**src/rtl/phys_pkg.sv**
```systemverilog
// phys_pkg: shared vertical-physics constants, types and state encoding
package phys_pkg;
  localparam int G       = 14;
  localparam int V_JUMP  = 84;
  localparam int V_MAX   = 70;
  localparam int Y_CEIL  = 400;
  localparam int Y_SPAWN = 200;
  typedef logic [8:0] pos_t;
  typedef logic [8:0] vel_t;
  typedef enum logic [1:0] {
    ST_GROUND = 2'b00,
    ST_RISE   = 2'b01,
    ST_FALL   = 2'b10
  } state_t;
endpackage

```
**src/rtl/phys_step.sv**
```systemverilog
// phys_step: one physics tick of position/velocity, widened to 11-bit signed
module phys_step (
  input  logic [8:0]         y,
  input  logic [8:0]         v,
  input  logic [8:0]         g,
  output logic signed [10:0] y_n,
  output logic signed [10:0] v_n
);
  // y is unsigned, v is two's complement; the half-gravity term truncates toward zero
  always_comb begin
    y_n = $signed({2'b00, y} + {{2{v[8]}}, v} - {3'b000, g[8:1]});
    v_n = $signed({{2{v[8]}}, v} - {2'b00, g});
  end
endmodule

```
**src/rtl/jump_ctrl.sv**
```systemverilog
// jump_ctrl: player vertical motion FSM (ground, rise, fall) with landing pulse
module jump_ctrl
  import phys_pkg::*;
#(
  parameter int Y_CEIL_P = Y_CEIL
) (
  input  logic       clk,
  input  logic       rst,
  input  logic       tick,
  input  logic       jump_req,
  input  logic [8:0] y_floor,
  output logic [8:0] y,
  output logic [8:0] v,
  output logic       airborne,
  output logic       landed,
  output logic [1:0] state
);
  pos_t   y_q, y_d;
  vel_t   v_q, v_d;
  state_t state_q, state_d;
  logic   landed_q, landed_d, jmp_q, jmp_d, go;
  logic signed [10:0] y_n, v_n, v_clamp, floor_s;
  phys_step u_step (
    .y   (y_q),
    .v   (v_q),
    .g   (9'(G)),
    .y_n (y_n),
    .v_n (v_n)
  );
  // next-state: a request is remembered only until the next tick, consumed or not
  always_comb begin
    go       = jmp_q | jump_req;
    jmp_d    = tick ? 1'b0 : go;
    floor_s  = $signed({2'b00, y_floor});
    v_clamp  = (v_n < 11'(-V_MAX)) ? 11'(-V_MAX) : v_n;
    y_d      = y_q;
    v_d      = v_q;
    state_d  = state_q;
    landed_d = 1'b0;
    if (tick) begin
      case (state_q)
        ST_GROUND: begin
          if (go) begin
            v_d     = 9'(V_JUMP);
            state_d = ST_RISE;
          end else if (y_q > y_floor) begin
            v_d     = '0;
            state_d = ST_FALL;
          end else begin
            y_d = y_floor;
            v_d = '0;
          end
        end
        ST_RISE: begin
          if (y_n >= 11'(Y_CEIL_P)) begin
            y_d     = 9'(Y_CEIL_P);
            v_d     = '0;
            state_d = ST_FALL;
          end else begin
            y_d     = y_n[8:0];
            v_d     = v_n[8:0];
            state_d = (v_n <= 0) ? ST_FALL : ST_RISE;
          end
        end
        default: begin
          if (y_n <= floor_s) begin
            y_d      = y_floor;
            v_d      = '0;
            state_d  = ST_GROUND;
            landed_d = 1'b1;
          end else begin
            y_d     = y_n[8:0];
            v_d     = v_clamp[8:0];
            state_d = ST_FALL;
          end
        end
      endcase
    end
  end
  // state registers; reset drops the sprite back to spawn height in free fall
  always_ff @(posedge clk) begin
    if (rst) begin
      y_q      <= 9'(Y_SPAWN);
      v_q      <= '0;
      state_q  <= ST_FALL;
      landed_q <= 1'b0;
      jmp_q    <= 1'b0;
    end else begin
      y_q      <= y_d;
      v_q      <= v_d;
      state_q  <= state_d;
      landed_q <= landed_d;
      jmp_q    <= jmp_d;
    end
  end
  assign y        = y_q;
  assign v        = v_q;
  assign state    = state_q;
  assign landed   = landed_q;
  assign airborne = state_q != ST_GROUND;
endmodule

```
**config.mk**
```make
export PLATFORM = asap7
export DESIGN_NAME = jump_ctrl
export DESIGN_NICKNAME = d
export VERILOG_FILES = /design/src/rtl/phys_pkg.sv /design/src/rtl/phys_step.sv /design/src/rtl/jump_ctrl.sv
export SDC_FILE = /design/constraint.sdc
export NUM_CORES = 1
export LEC_CHECK = 0
export BUFFER_PORTS_ARGS = -buffer_cell BUFx4_ASAP7_75t_R
export CORE_MARGIN = 1.2
export CORE_UTILIZATION = 55
export CORNER = WC
export CTS_CLUSTER_SIZE = 16
export DETAILED_ROUTE_END_ITERATION = 8
export GPL_ROUTABILITY_DRIVEN = 0
export PLACE_DENSITY = 0.88
export SETUP_SLACK_MARGIN = 10.0
export SLEW_MARGIN = 40
export SYNTH_ARGS = -nofsm -noshare
export SYNTH_HDL_FRONTEND = slang
export SYNTH_SLANG_ARGS = --single-unit
```
**constraint.sdc**
```tcl
# times in ps, capacitances in fF
create_clock -name clk -period 1290 [get_ports clk]
set_input_delay 258 -clock clk [delete_from_list [all_inputs] [get_ports clk]]
set_output_delay 258 -clock clk [all_outputs]
set_load 2 [all_outputs]
```
==> results of run 1 <==
==> through the flow <==
step	util, %	hold WS [ps]
3_5_place_dp	60.8	136
5_1_grt	61.6	142
3_3_place_gp	60.8	135
4_1_cts	61.2	136
6_report	61.6	134
2_1_floorplan	-	112
==> area by class of cell <==
cell class / instances / area [um2] / area share (%)
multi-input cells: 234 / 27.7 / 67.3
flip-flops and latches: 21 / 6.12 / 14.9
repair buffers: 36 / 3.59 / 8.70
well taps: 60 / 1.75 / 4.25
inverters: 38 / 1.68 / 4.07
clock buffers: 4 / 0.292 / 0.708
tie cells: 1 / 0.0437 / 0.106
==> registers in the layout, indices dropped and copies added, names as in the netlist <==
name / cells
jmp_q: 1
landed: 1
state: 2
v: 8
y: 9
==> cells by family after synthesis <==
family | synth area share [%]
other cells | 0.115
flops | 16.1
buf+inv | 10.8
fa+ha+maj | 3.84
xor+xnor | 12.9
simple gates | 21.2
compound gates | 35.1
==> synthesized netlist by cell type, drive strengths merged, types with 2 or more instances <==
library cell,n
AND2,14
NAND2,6
AOI211,5
FA,2
AO32,7
OAI21,7
DFFHQN,21
OA31,5
OR5,2
OR2,10
AO21,16
AO221,11
OR3,15
MAJ,8
OR4,6
OA22,4
BUF,27
AND4,4
AND3,20
NOR2,9
OA211,18
INV,38
AOI221,2
AOI21,6
OA21,20
XOR2,10
XNOR2,20
==> layer usage <==
metal / up-vias / routed length (um) / track usage [%]
M1: 1165 / - / -
M2: 1673 / 282 / 18.3
M3: 224 / 429 / 19.2
M4: 34 / 91 / 2.62
M5: 0 / 24 / 1.60
M6: 0 / 0 / 0
M7: - / 0 / 0
==> path summary, 6_finish.rpt <==
kind              slack (ps)  cells after the start  endpoint  startpoint
setup / recovery         242                     15      y[6]        v[2]
hold / removal           134                      2      y[7]        y[7]
setup reg to reg         242                     15      y[6]        v[2]
hold reg to reg          134                      2      y[7]        y[7]
==> worst register-to-register path: stages (launching register included) <==
cell and delay [ps]:
DFFHQNx1 143, OA22x2 66, AO221x2 63, MAJx2 47, AO221x1 77, OA21x2 53
AO21x1 34, AO32x1 54, FAx1 108, BUFx2 52, XOR2x2 40, OR4x1 69
OA21x2 51, OA211x2 79, OA211x2 58, OR4x1 59
==> reports/metrics.csv, run 1 <==
stage;metric;value;unit
floorplan;die_h;10.7;um
setup_path;path_cells;OA22x2 > AO221x2 > MAJx2 > AO221x1 > OA21x2 > AO21x1 > AO32x1 > FAx1 > BUFx2 > XOR2x2 > OR4x1 > OA21x2 > OA211x2 > OA211x2 > OR4x1;
synthesis;async_flop_share;0;%
synthesis;synth_top_area_share;16.1;%
setup_path;critPathMaxStageDelay;143;ps
timing;fmax;955;MHz
synthesis;netlist_area;38.0;um2
finish;fillers;378;
floorplan;die_width;10.7;um
setup_path;startpoint_type;flop;
timing;skew;7.85;ps
place;portBuffers;33;
setup_path;path_buf_inv;1;
cts;cts_tree;done;
grt;grt_use_total;8.72;%
setup_path;critPathCaptureType;flop;
finish;final_common_cell;INVx1;
synthesis;syn-num-nets;336;
setup_path;critPathSlowestCell;DFFHQNx1;
timing;slew_headroom;41.4;%
routing;final_antenna_net_count;0;
finish;syn_to_final_growth;8.40;%
setup_path;crit_arrival;1123;ps
grt;grt_max_degree;18;
cts;worstSkewPairLatency;74;ps
synthesis;yosys_warnings;1;
setup_path;critical_path_class;flop to flop;
floorplan;core_area;66.9;um2
grt;grt_pass1_wl;1300;um
place;dp.cells;387;
synthesis;synthFlopType;DFFHQNx1;
setup_path;crit_fanout;11;
synthesis;synth_seq_area_share;16.1;%
cts;clk_pin_slew;61;ps
synthesis;syn_area_per_cell;0.118;um2
cts;cts_hold_buf;0;
routing;routedWlPerCell;2.10;um
timing;rsz0062_at_grt;false;
finish;fin_nets;350;
timing;fin_ws;242;ps
finish;post-route-cell-area;41.2;um2
cts;cts_resized;0;
cts;cts_setup_buffers;0;
routing;wirelength;827;um
finish;most-common-layout-cells;INVx1 (37), BUFx4 (33), DFFHQNx1 (21), OA21x2 (20), AND3x1 (20);
timing;period_share;81.2;%
finish;diodes;0;
hold_path;hold_path.class;flop to flop;
timing;hold_viol_final;0;
place;place_area;40.7;um2
routing;viasPerCell;7.86;
cts;htree_levels;1;
setup_path;crit_family;compound AO/OA/AOI/OAI gates;
floorplan;boundaryPins;35;
routing;num_vias;3096;
synthesis;syn_inst;321;
setup_path;crit_required;1366;ps
cts;numCtsBuffers;3;
cts;cts.sink_count;21;
routing;first_iter_violations;56;
status;status;complete, no violations;
grt;gr-total-overflow;0;
routing;drtPass1Iterations;6;
timing;tns;0;ps
floorplan;die_area;115;um2
run;max_cap_viol_count;0;
grt;grt_pass1_vias;2784;
finish;instances_no_fill;394;
cts;cts_root_buffer;BUFx2;
synthesis;yosys.area.top_type;DFFHQNx1;
finish;drive_gt1_share;44.6;%
timing;slew_violations;0;
synthesis;synthTopCellsByArea;DFFHQNx1 (16%), XNOR2x2 (6.8%), OA211x2 (5.5%);
place;place_ws;223;ps
timing;tightest_slew;188;ps
routing;drc_errors;0;
place;place_hpwl;645;um
synthesis;ys_seq_elements;21;
synthesis;synth_cell_types;42;
timing;setup_viol;0;
floorplan;initial_core_util;56.8;%
timing;layout_min_cycle_time;1048;ps
cts;cts_buffer_depth;2;
floorplan;fp-row-count;30;
Power of run 1 is left out: the tool's default activity adds up to more than one toggle a clock period on the data nets, which glitch-free logic cannot reach.
==> run 2, diff against run 1 <==
- ABC_AREA: unset -> 1
- clock period: 1290 -> 1000 ps (I/O delays scaled with it)
==> reports/metrics.csv, run 2 <==
stage;metric;value;unit;change
synthesis;synthSimpleGateAreaFrac;24.4;%;+3.2 points
setup_path;startpoint_type;flop;;
setup_path;r2r_slack;55;ps;-187 ps
finish;final_common_cell;INVx1;;
run;max_cap_viol_count;0;;unchanged
cts;cts_root_buffer;BUFx2;;
cts;numCtsBuffers;3;;unchanged
floorplan;die_width;11.1;um;+3.2%
floorplan;fp-row-count;31;;+3.3%
setup_path;critical_path_class;flop to flop;;
timing;tns;0;ps;unchanged
synthesis;async_flop_share;0;%;unchanged
cts;cts_resized;0;;unchanged
floorplan;initial_core_util;57.4;%;+0.56 points
hold_path;min_from;y[0];;
setup_path;crit_required;1056;ps;-309 ps
routing;viasPerCell;6.83;;-13%
setup_path;ff2ff_path_depth;20;;+5
finish;multi_input_area;30.6;um2;+10%
synthesis;synthTopCellsByArea;DFFHQNx1 (15%), AOI21x1 (11%), OAI21x1 (9.6%);;
grt;gr-total-overflow;0;;unchanged
routing;dr_wl_m3;427;um;-0.47%
timing;setup_viol;0;;unchanged
place;place_hpwl;702;um;+8.8%
synthesis;synthFlopType;DFFHQNx1;;
synthesis;yosysMostFrequentCell;INVx1;;
finish;largest_reg_flops;9;;unchanged
synthesis;synth_common_cells;INVx1 (55), AOI21x1 (39), NAND2x1 (37);;
cts;htree_levels;1;;unchanged
synthesis;yosys.area.top_type;DFFHQNx1;;
setup_path;worstReg2RegStart;v[4];;
setup_path;crit_arrival;1001;ps;-122 ps
synthesis;synth_comb_area_leader;compound AO/OA/AOI/OAI gates;;
synthesis;netlist_area;41.2;um2;+8.4%
timing;tightest_slew;182;ps;-6.06 ps
finish;regArea;6.14;um2;+0.24%
synthesis;synthAdderAreaFrac;1.31;%;-2.5 points
routing;final_antenna_net_count;0;;unchanged
synthesis;synth_compound_area_share;38.2;%;+3.1 points
synthesis;syn_inst;370;;+15%
synthesis;synth_top_area_share;14.9;%;-1.3 points
grt;grt_max_degree;18;;unchanged
timing;period_share;94.5;%;+13 points
grt;grt_pass1_vias;2969;;+6.6%
routing;drtPass1Iterations;3;;-3
routing;routedWlPerCell;1.82;um;-13%
finish;diodes;0;;unchanged
timing;hold_viol_final;0;;unchanged
finish;most-common-layout-cells;INVx1 (55), AOI21x1 (39), NAND2x1 (37), OAI21x1 (34), BUFx4 (33);;
routing;m4_length;74;um;-19%
finish;syn_to_final_growth;10.8;%;
finish;fillers;360;;-4.8%
setup_path;crit_start;v[4];;
grt;grt_use_total;8.42;%;-0.31 points
finish;drive_gt1_share;28.9;%;-16 points
timing;skew;9.13;ps;+1.27 ps
cts;cts_buffer_depth;2;;unchanged
timing;slew_violations;0;;unchanged
grt;grt_pass1_wl;1370;um;+4.8%
status;status;complete, no violations;;
synthesis;synth_seq_area_share;14.9;%;-1.3 points
finish;final_core_util;63.5;%;+2.0 points
routing;drc_errors;0;;unchanged
timing;layout_min_cycle_time;945;ps;-103 ps
synthesis;synth_cell_types;37;;-12%
cts;cts_tree;done;;
routing;first_iter_violations;69;;+23%
timing;fmax;1060;MHz;+11%
cts;cts.sink_count;21;;unchanged
finish;fin_nets;414;;+18%
cts;cts_setup_buffers;0;;unchanged
routing;wirelength;839;um;+1.5%
cts;clk_pin_slew;65;ps;+3 ps
setup_path;crit_fanout;8;;-3
cts;worstSkewPairLatency;75;ps;+2 ps
synthesis;ys_seq_elements;21;;unchanged
timing;rsz0062_at_grt;false;;
cts;cts_hold_buf;0;;unchanged
synthesis;yosys_warnings;1;;unchanged
hold_path;hold_path.class;flop to flop;;
place;portBuffers;33;;unchanged
routing;num_vias;3144;;+1.6%
synthesis;syn-num-nets;385;;+15%
floorplan;boundaryPins;35;;unchanged
timing;slew_headroom;43.2;%;+1.9 points
synthesis;syn_area_per_cell;0.111;um2;-5.9%
routing;wirelength_m2;314;um;+11%
setup_path;critPathCaptureType;flop;;
synthesis;synth_xor_xnor_area_share;10.3;%;-2.6 points
floorplan;die_h;11.1;um;+3.2%
floorplan;die_area;122;um2;+6.5%
floorplan;core_area;71.9;um2;+7.4%
setup_path;crit_end;state[1];;
setup_path;reg2reg_to;state[1];;
==> run 2: kinds of logic (layout without fill, tap and decap cells) <==
kind of cell / Yosys count / count (layout)
buffers and inverters: 77 / 105
AOI/OAI and AO/OA: 138 / 138
and+or+nand+nor: 104 / 104
DFF: 21 / 21
other: 1 / 1
xor gates and xnor gates: 26 / 26
adders and majority gates: 3 / 3
==> run 2: area by class of cell <==
cell class | instances | share of cell area, %
multi-input combinational | 271 | 67.0
inverter | 63 | 6.36
tap | 62 | 3.96
timing repair buffer | 38 | 8.24
clock buffer | 4 | 0.926
tie | 1 | 0.0958
sequential | 21 | 13.4
==> run 2: how the worst min path moves through the flow <==
| stage | to | slack, ps | cells after the start |
|---|---|---|---|
| floorplan | y[8] | 108 | 2 |
| global placement | y[8] | 116 | 2 |
| detailed placement | y[8] | 119 | 2 |
| CTS | y[8] | 119 | 2 |
| global route | y[8] | 124 | 2 |
| finish | y[0] | 120 | 2 |
==> run 2: routing by layer <==
metal / vias to the layer above / share of wire [%] / track usage, %
M1: 1262 / - / -
M2: 1692 / 37 / 19.5
M3: 166 / 51 / 17.6
M4: 24 / 8.8 / 1.21
M5: 0 / 2.6 / 2.17
M6: 0 / 0 / 0
M7: - / 0 / 0
==> run 2: metrics by stage <==
| stage | area [um2] | hold WS, ps | worst slack, ps | cells |
|---|---|---|---|---|
| 2_1_floorplan | 41.2 | 108 | 87.0 | 370 |
| 3_3_place_gp | 45.0 | 116 | 83.4 | 454 |
| 5_1_grt | 45.7 | 124 | 11.0 | 460 |
| 4_1_cts | 45.7 | 119 | 57.3 | 460 |
| 6_report | 45.7 | 120 | 55.0 | 460 |
| 3_5_place_dp | 45.2 | 119 | 69.4 | 456 |
==> run 2: worst max-delay path, stage by stage (launching register included) <==
cell	delay [ps]
DFFHQNx1	123
NAND2x1	59
INVx2	24
XOR2x2	66
NAND2x1	20
OAI21x1	32
NAND2x1	26
AO32x1	56
FAx1	109
INVx1	39
OA211x2	53
NAND2x1	18
AOI21x1	21
NAND2x1	27
INVx1	31
OAI21x1	23
AOI21x1	79
NAND2x2	47
INVx2	27
OAI21x1	23
NAND2x2	20
Power of run 2 is left out for the same reason.
==> run 3, diff against run 2 <==
- CORE_ASPECT_RATIO: unset -> 2
- GPL_TIMING_DRIVEN: unset -> 0
==> reports/metrics.csv, run 3 (synthesized netlist as in run 2, its figures left out) <==
stage;metric;value;unit;change
status;status;complete, no violations;;
cts;cts_hold_buf;0;;unchanged
run;max_cap_viol_count;0;;unchanged
timing;slew_violations;0;;unchanged
grt;gr-total-overflow;0;;unchanged
floorplan;die_area;125;um2;+2.1%
cts;cts.sink_count;21;;unchanged
timing;rsz0062_at_grt;false;;
finish;final_core_util;66.9;%;+3.4 points
routing;routedWlPerCell;1.78;um;-2.4%
routing;drc_errors;0;;unchanged
setup_path;crit_top_cell;NAND2x1;;
setup_path;critical_path_class;flop to flop;;
finish;syn_to_final_growth;16.7;%;
grt;grt_max_degree;13;;-5
floorplan;boundaryPins;35;;unchanged
cts;cts_tree;done;;
finish;final_common_cell;INVx1;;
cts;htree_levels;1;;unchanged
timing;fmax;1070;MHz;+1.1%
cts;cts_root_buffer;BUFx4;;
timing;setup_viol;0;;unchanged
floorplan;fp-row-count;44;;+42%
timing;skew;3.88;ps;-5.25 ps
finish;largest_reg_flops;9;;unchanged
floorplan;die_h;14.6;um;+32%
cts;cts_buffer_depth;2;;unchanged
timing;period_share;93.5;%;-1.0 points
setup_path;crit_required;1058;ps;+2 ps
finish;diodes;0;;unchanged
setup_path;crit_fanout;10;;+2
hold_path;hold_path.class;flop to flop;;
timing;hold_viol_final;0;;unchanged
routing;num_vias;3236;;+2.9%
timing;layout_min_cycle_time;935;ps;-10.3 ps
cts;clk_pin_slew;38;ps;-27 ps
timing;timing.hold.ws;119;ps;-1.20 ps
place;portBuffers;32;;-3.0%
finish;fin_nets;428;;+3.4%
grt;grt_use_total;9.27;%;+0.86 points
routing;viasPerCell;6.47;;-5.3%
routing;drtPass1Iterations;2;;-1
floorplan;initial_core_util;57.4;%;about the same
setup_path;critPathMaxStageDelay;117;ps;-6 ps
setup_path;critPathCaptureType;flop;;
grt;grt_pass1_vias;3231;;+8.8%
grt;grt_pass1_wl;1430;um;+4.6%
setup_path;path_cells;NAND2x1 > INVx2 > XOR2x2 > NAND2x1 > OAI21x1 > NAND2x1 > AO32x1 > BUFx2 > FAx1 > AND3x1 > INVx1 > OA211x2 > NAND2x1 > AOI21x1 > NAND2x1 > INVx1 > AOI21x1 > OAI21x1 > BUFx6f > AOI21x1 > OAI21x1 > AOI21x1;;
cts;worstSkewPairLatency;78;ps;+2 ps
routing;wirelength;890;um;+6.1%
timing;tightest_slew;148;ps;-33.9 ps
finish;drive_gt1_share;31.1;%;+2.2 points
place;place_hpwl;763;um;+8.7%
finish;fillers;432;;+20%
routing;final_antenna_net_count;0;;unchanged
floorplan;die_width;8.52;um;-23%
timing;slew_headroom;53.8;%;+11 points
routing;first_iter_violations;31;;-55%
setup_path;startpoint_type;flop;;
floorplan;core_area;71.9;um2;about the same
cts;numCtsBuffers;3;;unchanged
finish;most-common-layout-cells;INVx1 (55), AOI21x1 (39), NAND2x1 (37), BUFx4 (35), OAI21x1 (34);;
setup_path;crit_arrival;993;ps;-9 ps
setup_path;critPathSlowestCell;DFFHQNx1;;
## run 3: cell count changes in the layout (fill, tap and decap cells not counted), sizes merged
cell	previous run	this run
BUF	42	56
## run 3: stage by stage
| stage | setup WS, ps | setup TNS (ps) | area (um2) | instances |
|---|---|---|---|---|
| after detailed placement | -8.60 | -25.2 | 47.0 | 490 |
| after floorplan | 87.0 | 0 | 41.2 | 370 |
| after CTS | 53.4 | 0 | 47.7 | 496 |
| after global routing | 21.9 | 0 | 48.1 | 500 |
| after global placement | -1.71 | -1.71 | 47.0 | 490 |
| final | 65.3 | 0 | 48.1 | 500 |
## run 3: final timing paths
path | from | endpoint | slack (ps) | cells past startpoint
setup / recovery | v[4] | y[8] | 65 | 22
hold / removal | y[0] | y[0] | 119 | 2
setup reg to reg | v[4] | y[8] | 65 | 22
hold reg to reg | y[0] | y[0] | 119 | 2
## run 3: area by class of cell
class                      instances  area, um2  share of cell area (%)
multi-input combinational        271       30.6                    63.6
clock buffer                       4      0.510                    1.06
timing repair buffer              38       3.79                    7.88
inverter                          63       2.90                    6.03
buffer                            14       1.57                    3.27
tap                               88       2.57                    5.34
tie                                1     0.0437                  0.0910
sequential                        21       6.12                    12.7
## run 3: what timing repair did
| action | 4_1_cts | 5_1_grt |
|---|---|---|
| setup buffers | 2 | 4 |
| setup endpoints to repair | 7 | 5 |
| pin swaps | 1 | 1 |
| gates resized for setup | 0 | 0 |
## run 3: per-layer routing
layer | track usage, % | wire length [um]
M2 | 14.4 | 242
M5 | 3.67 | 36
M3 | 24.5 | 568
M7 | 0 | 0
M6 | 0 | 0
M4 | 0.790 | 42
## run 3: critical path: cells and delay by family (launching register included)
kind | cells | cell delay (ps)
flip-flops | 1 | 117
buffers and inverters | 5 | 168
AND/OR/NAND/NOR | 6 | 219
adder cells (fa/ha/maj) | 1 | 39
AO/OA/AOI/OAI | 9 | 299
XOR/XNOR | 1 | 67
Power of run 3 is left out for the same reason.
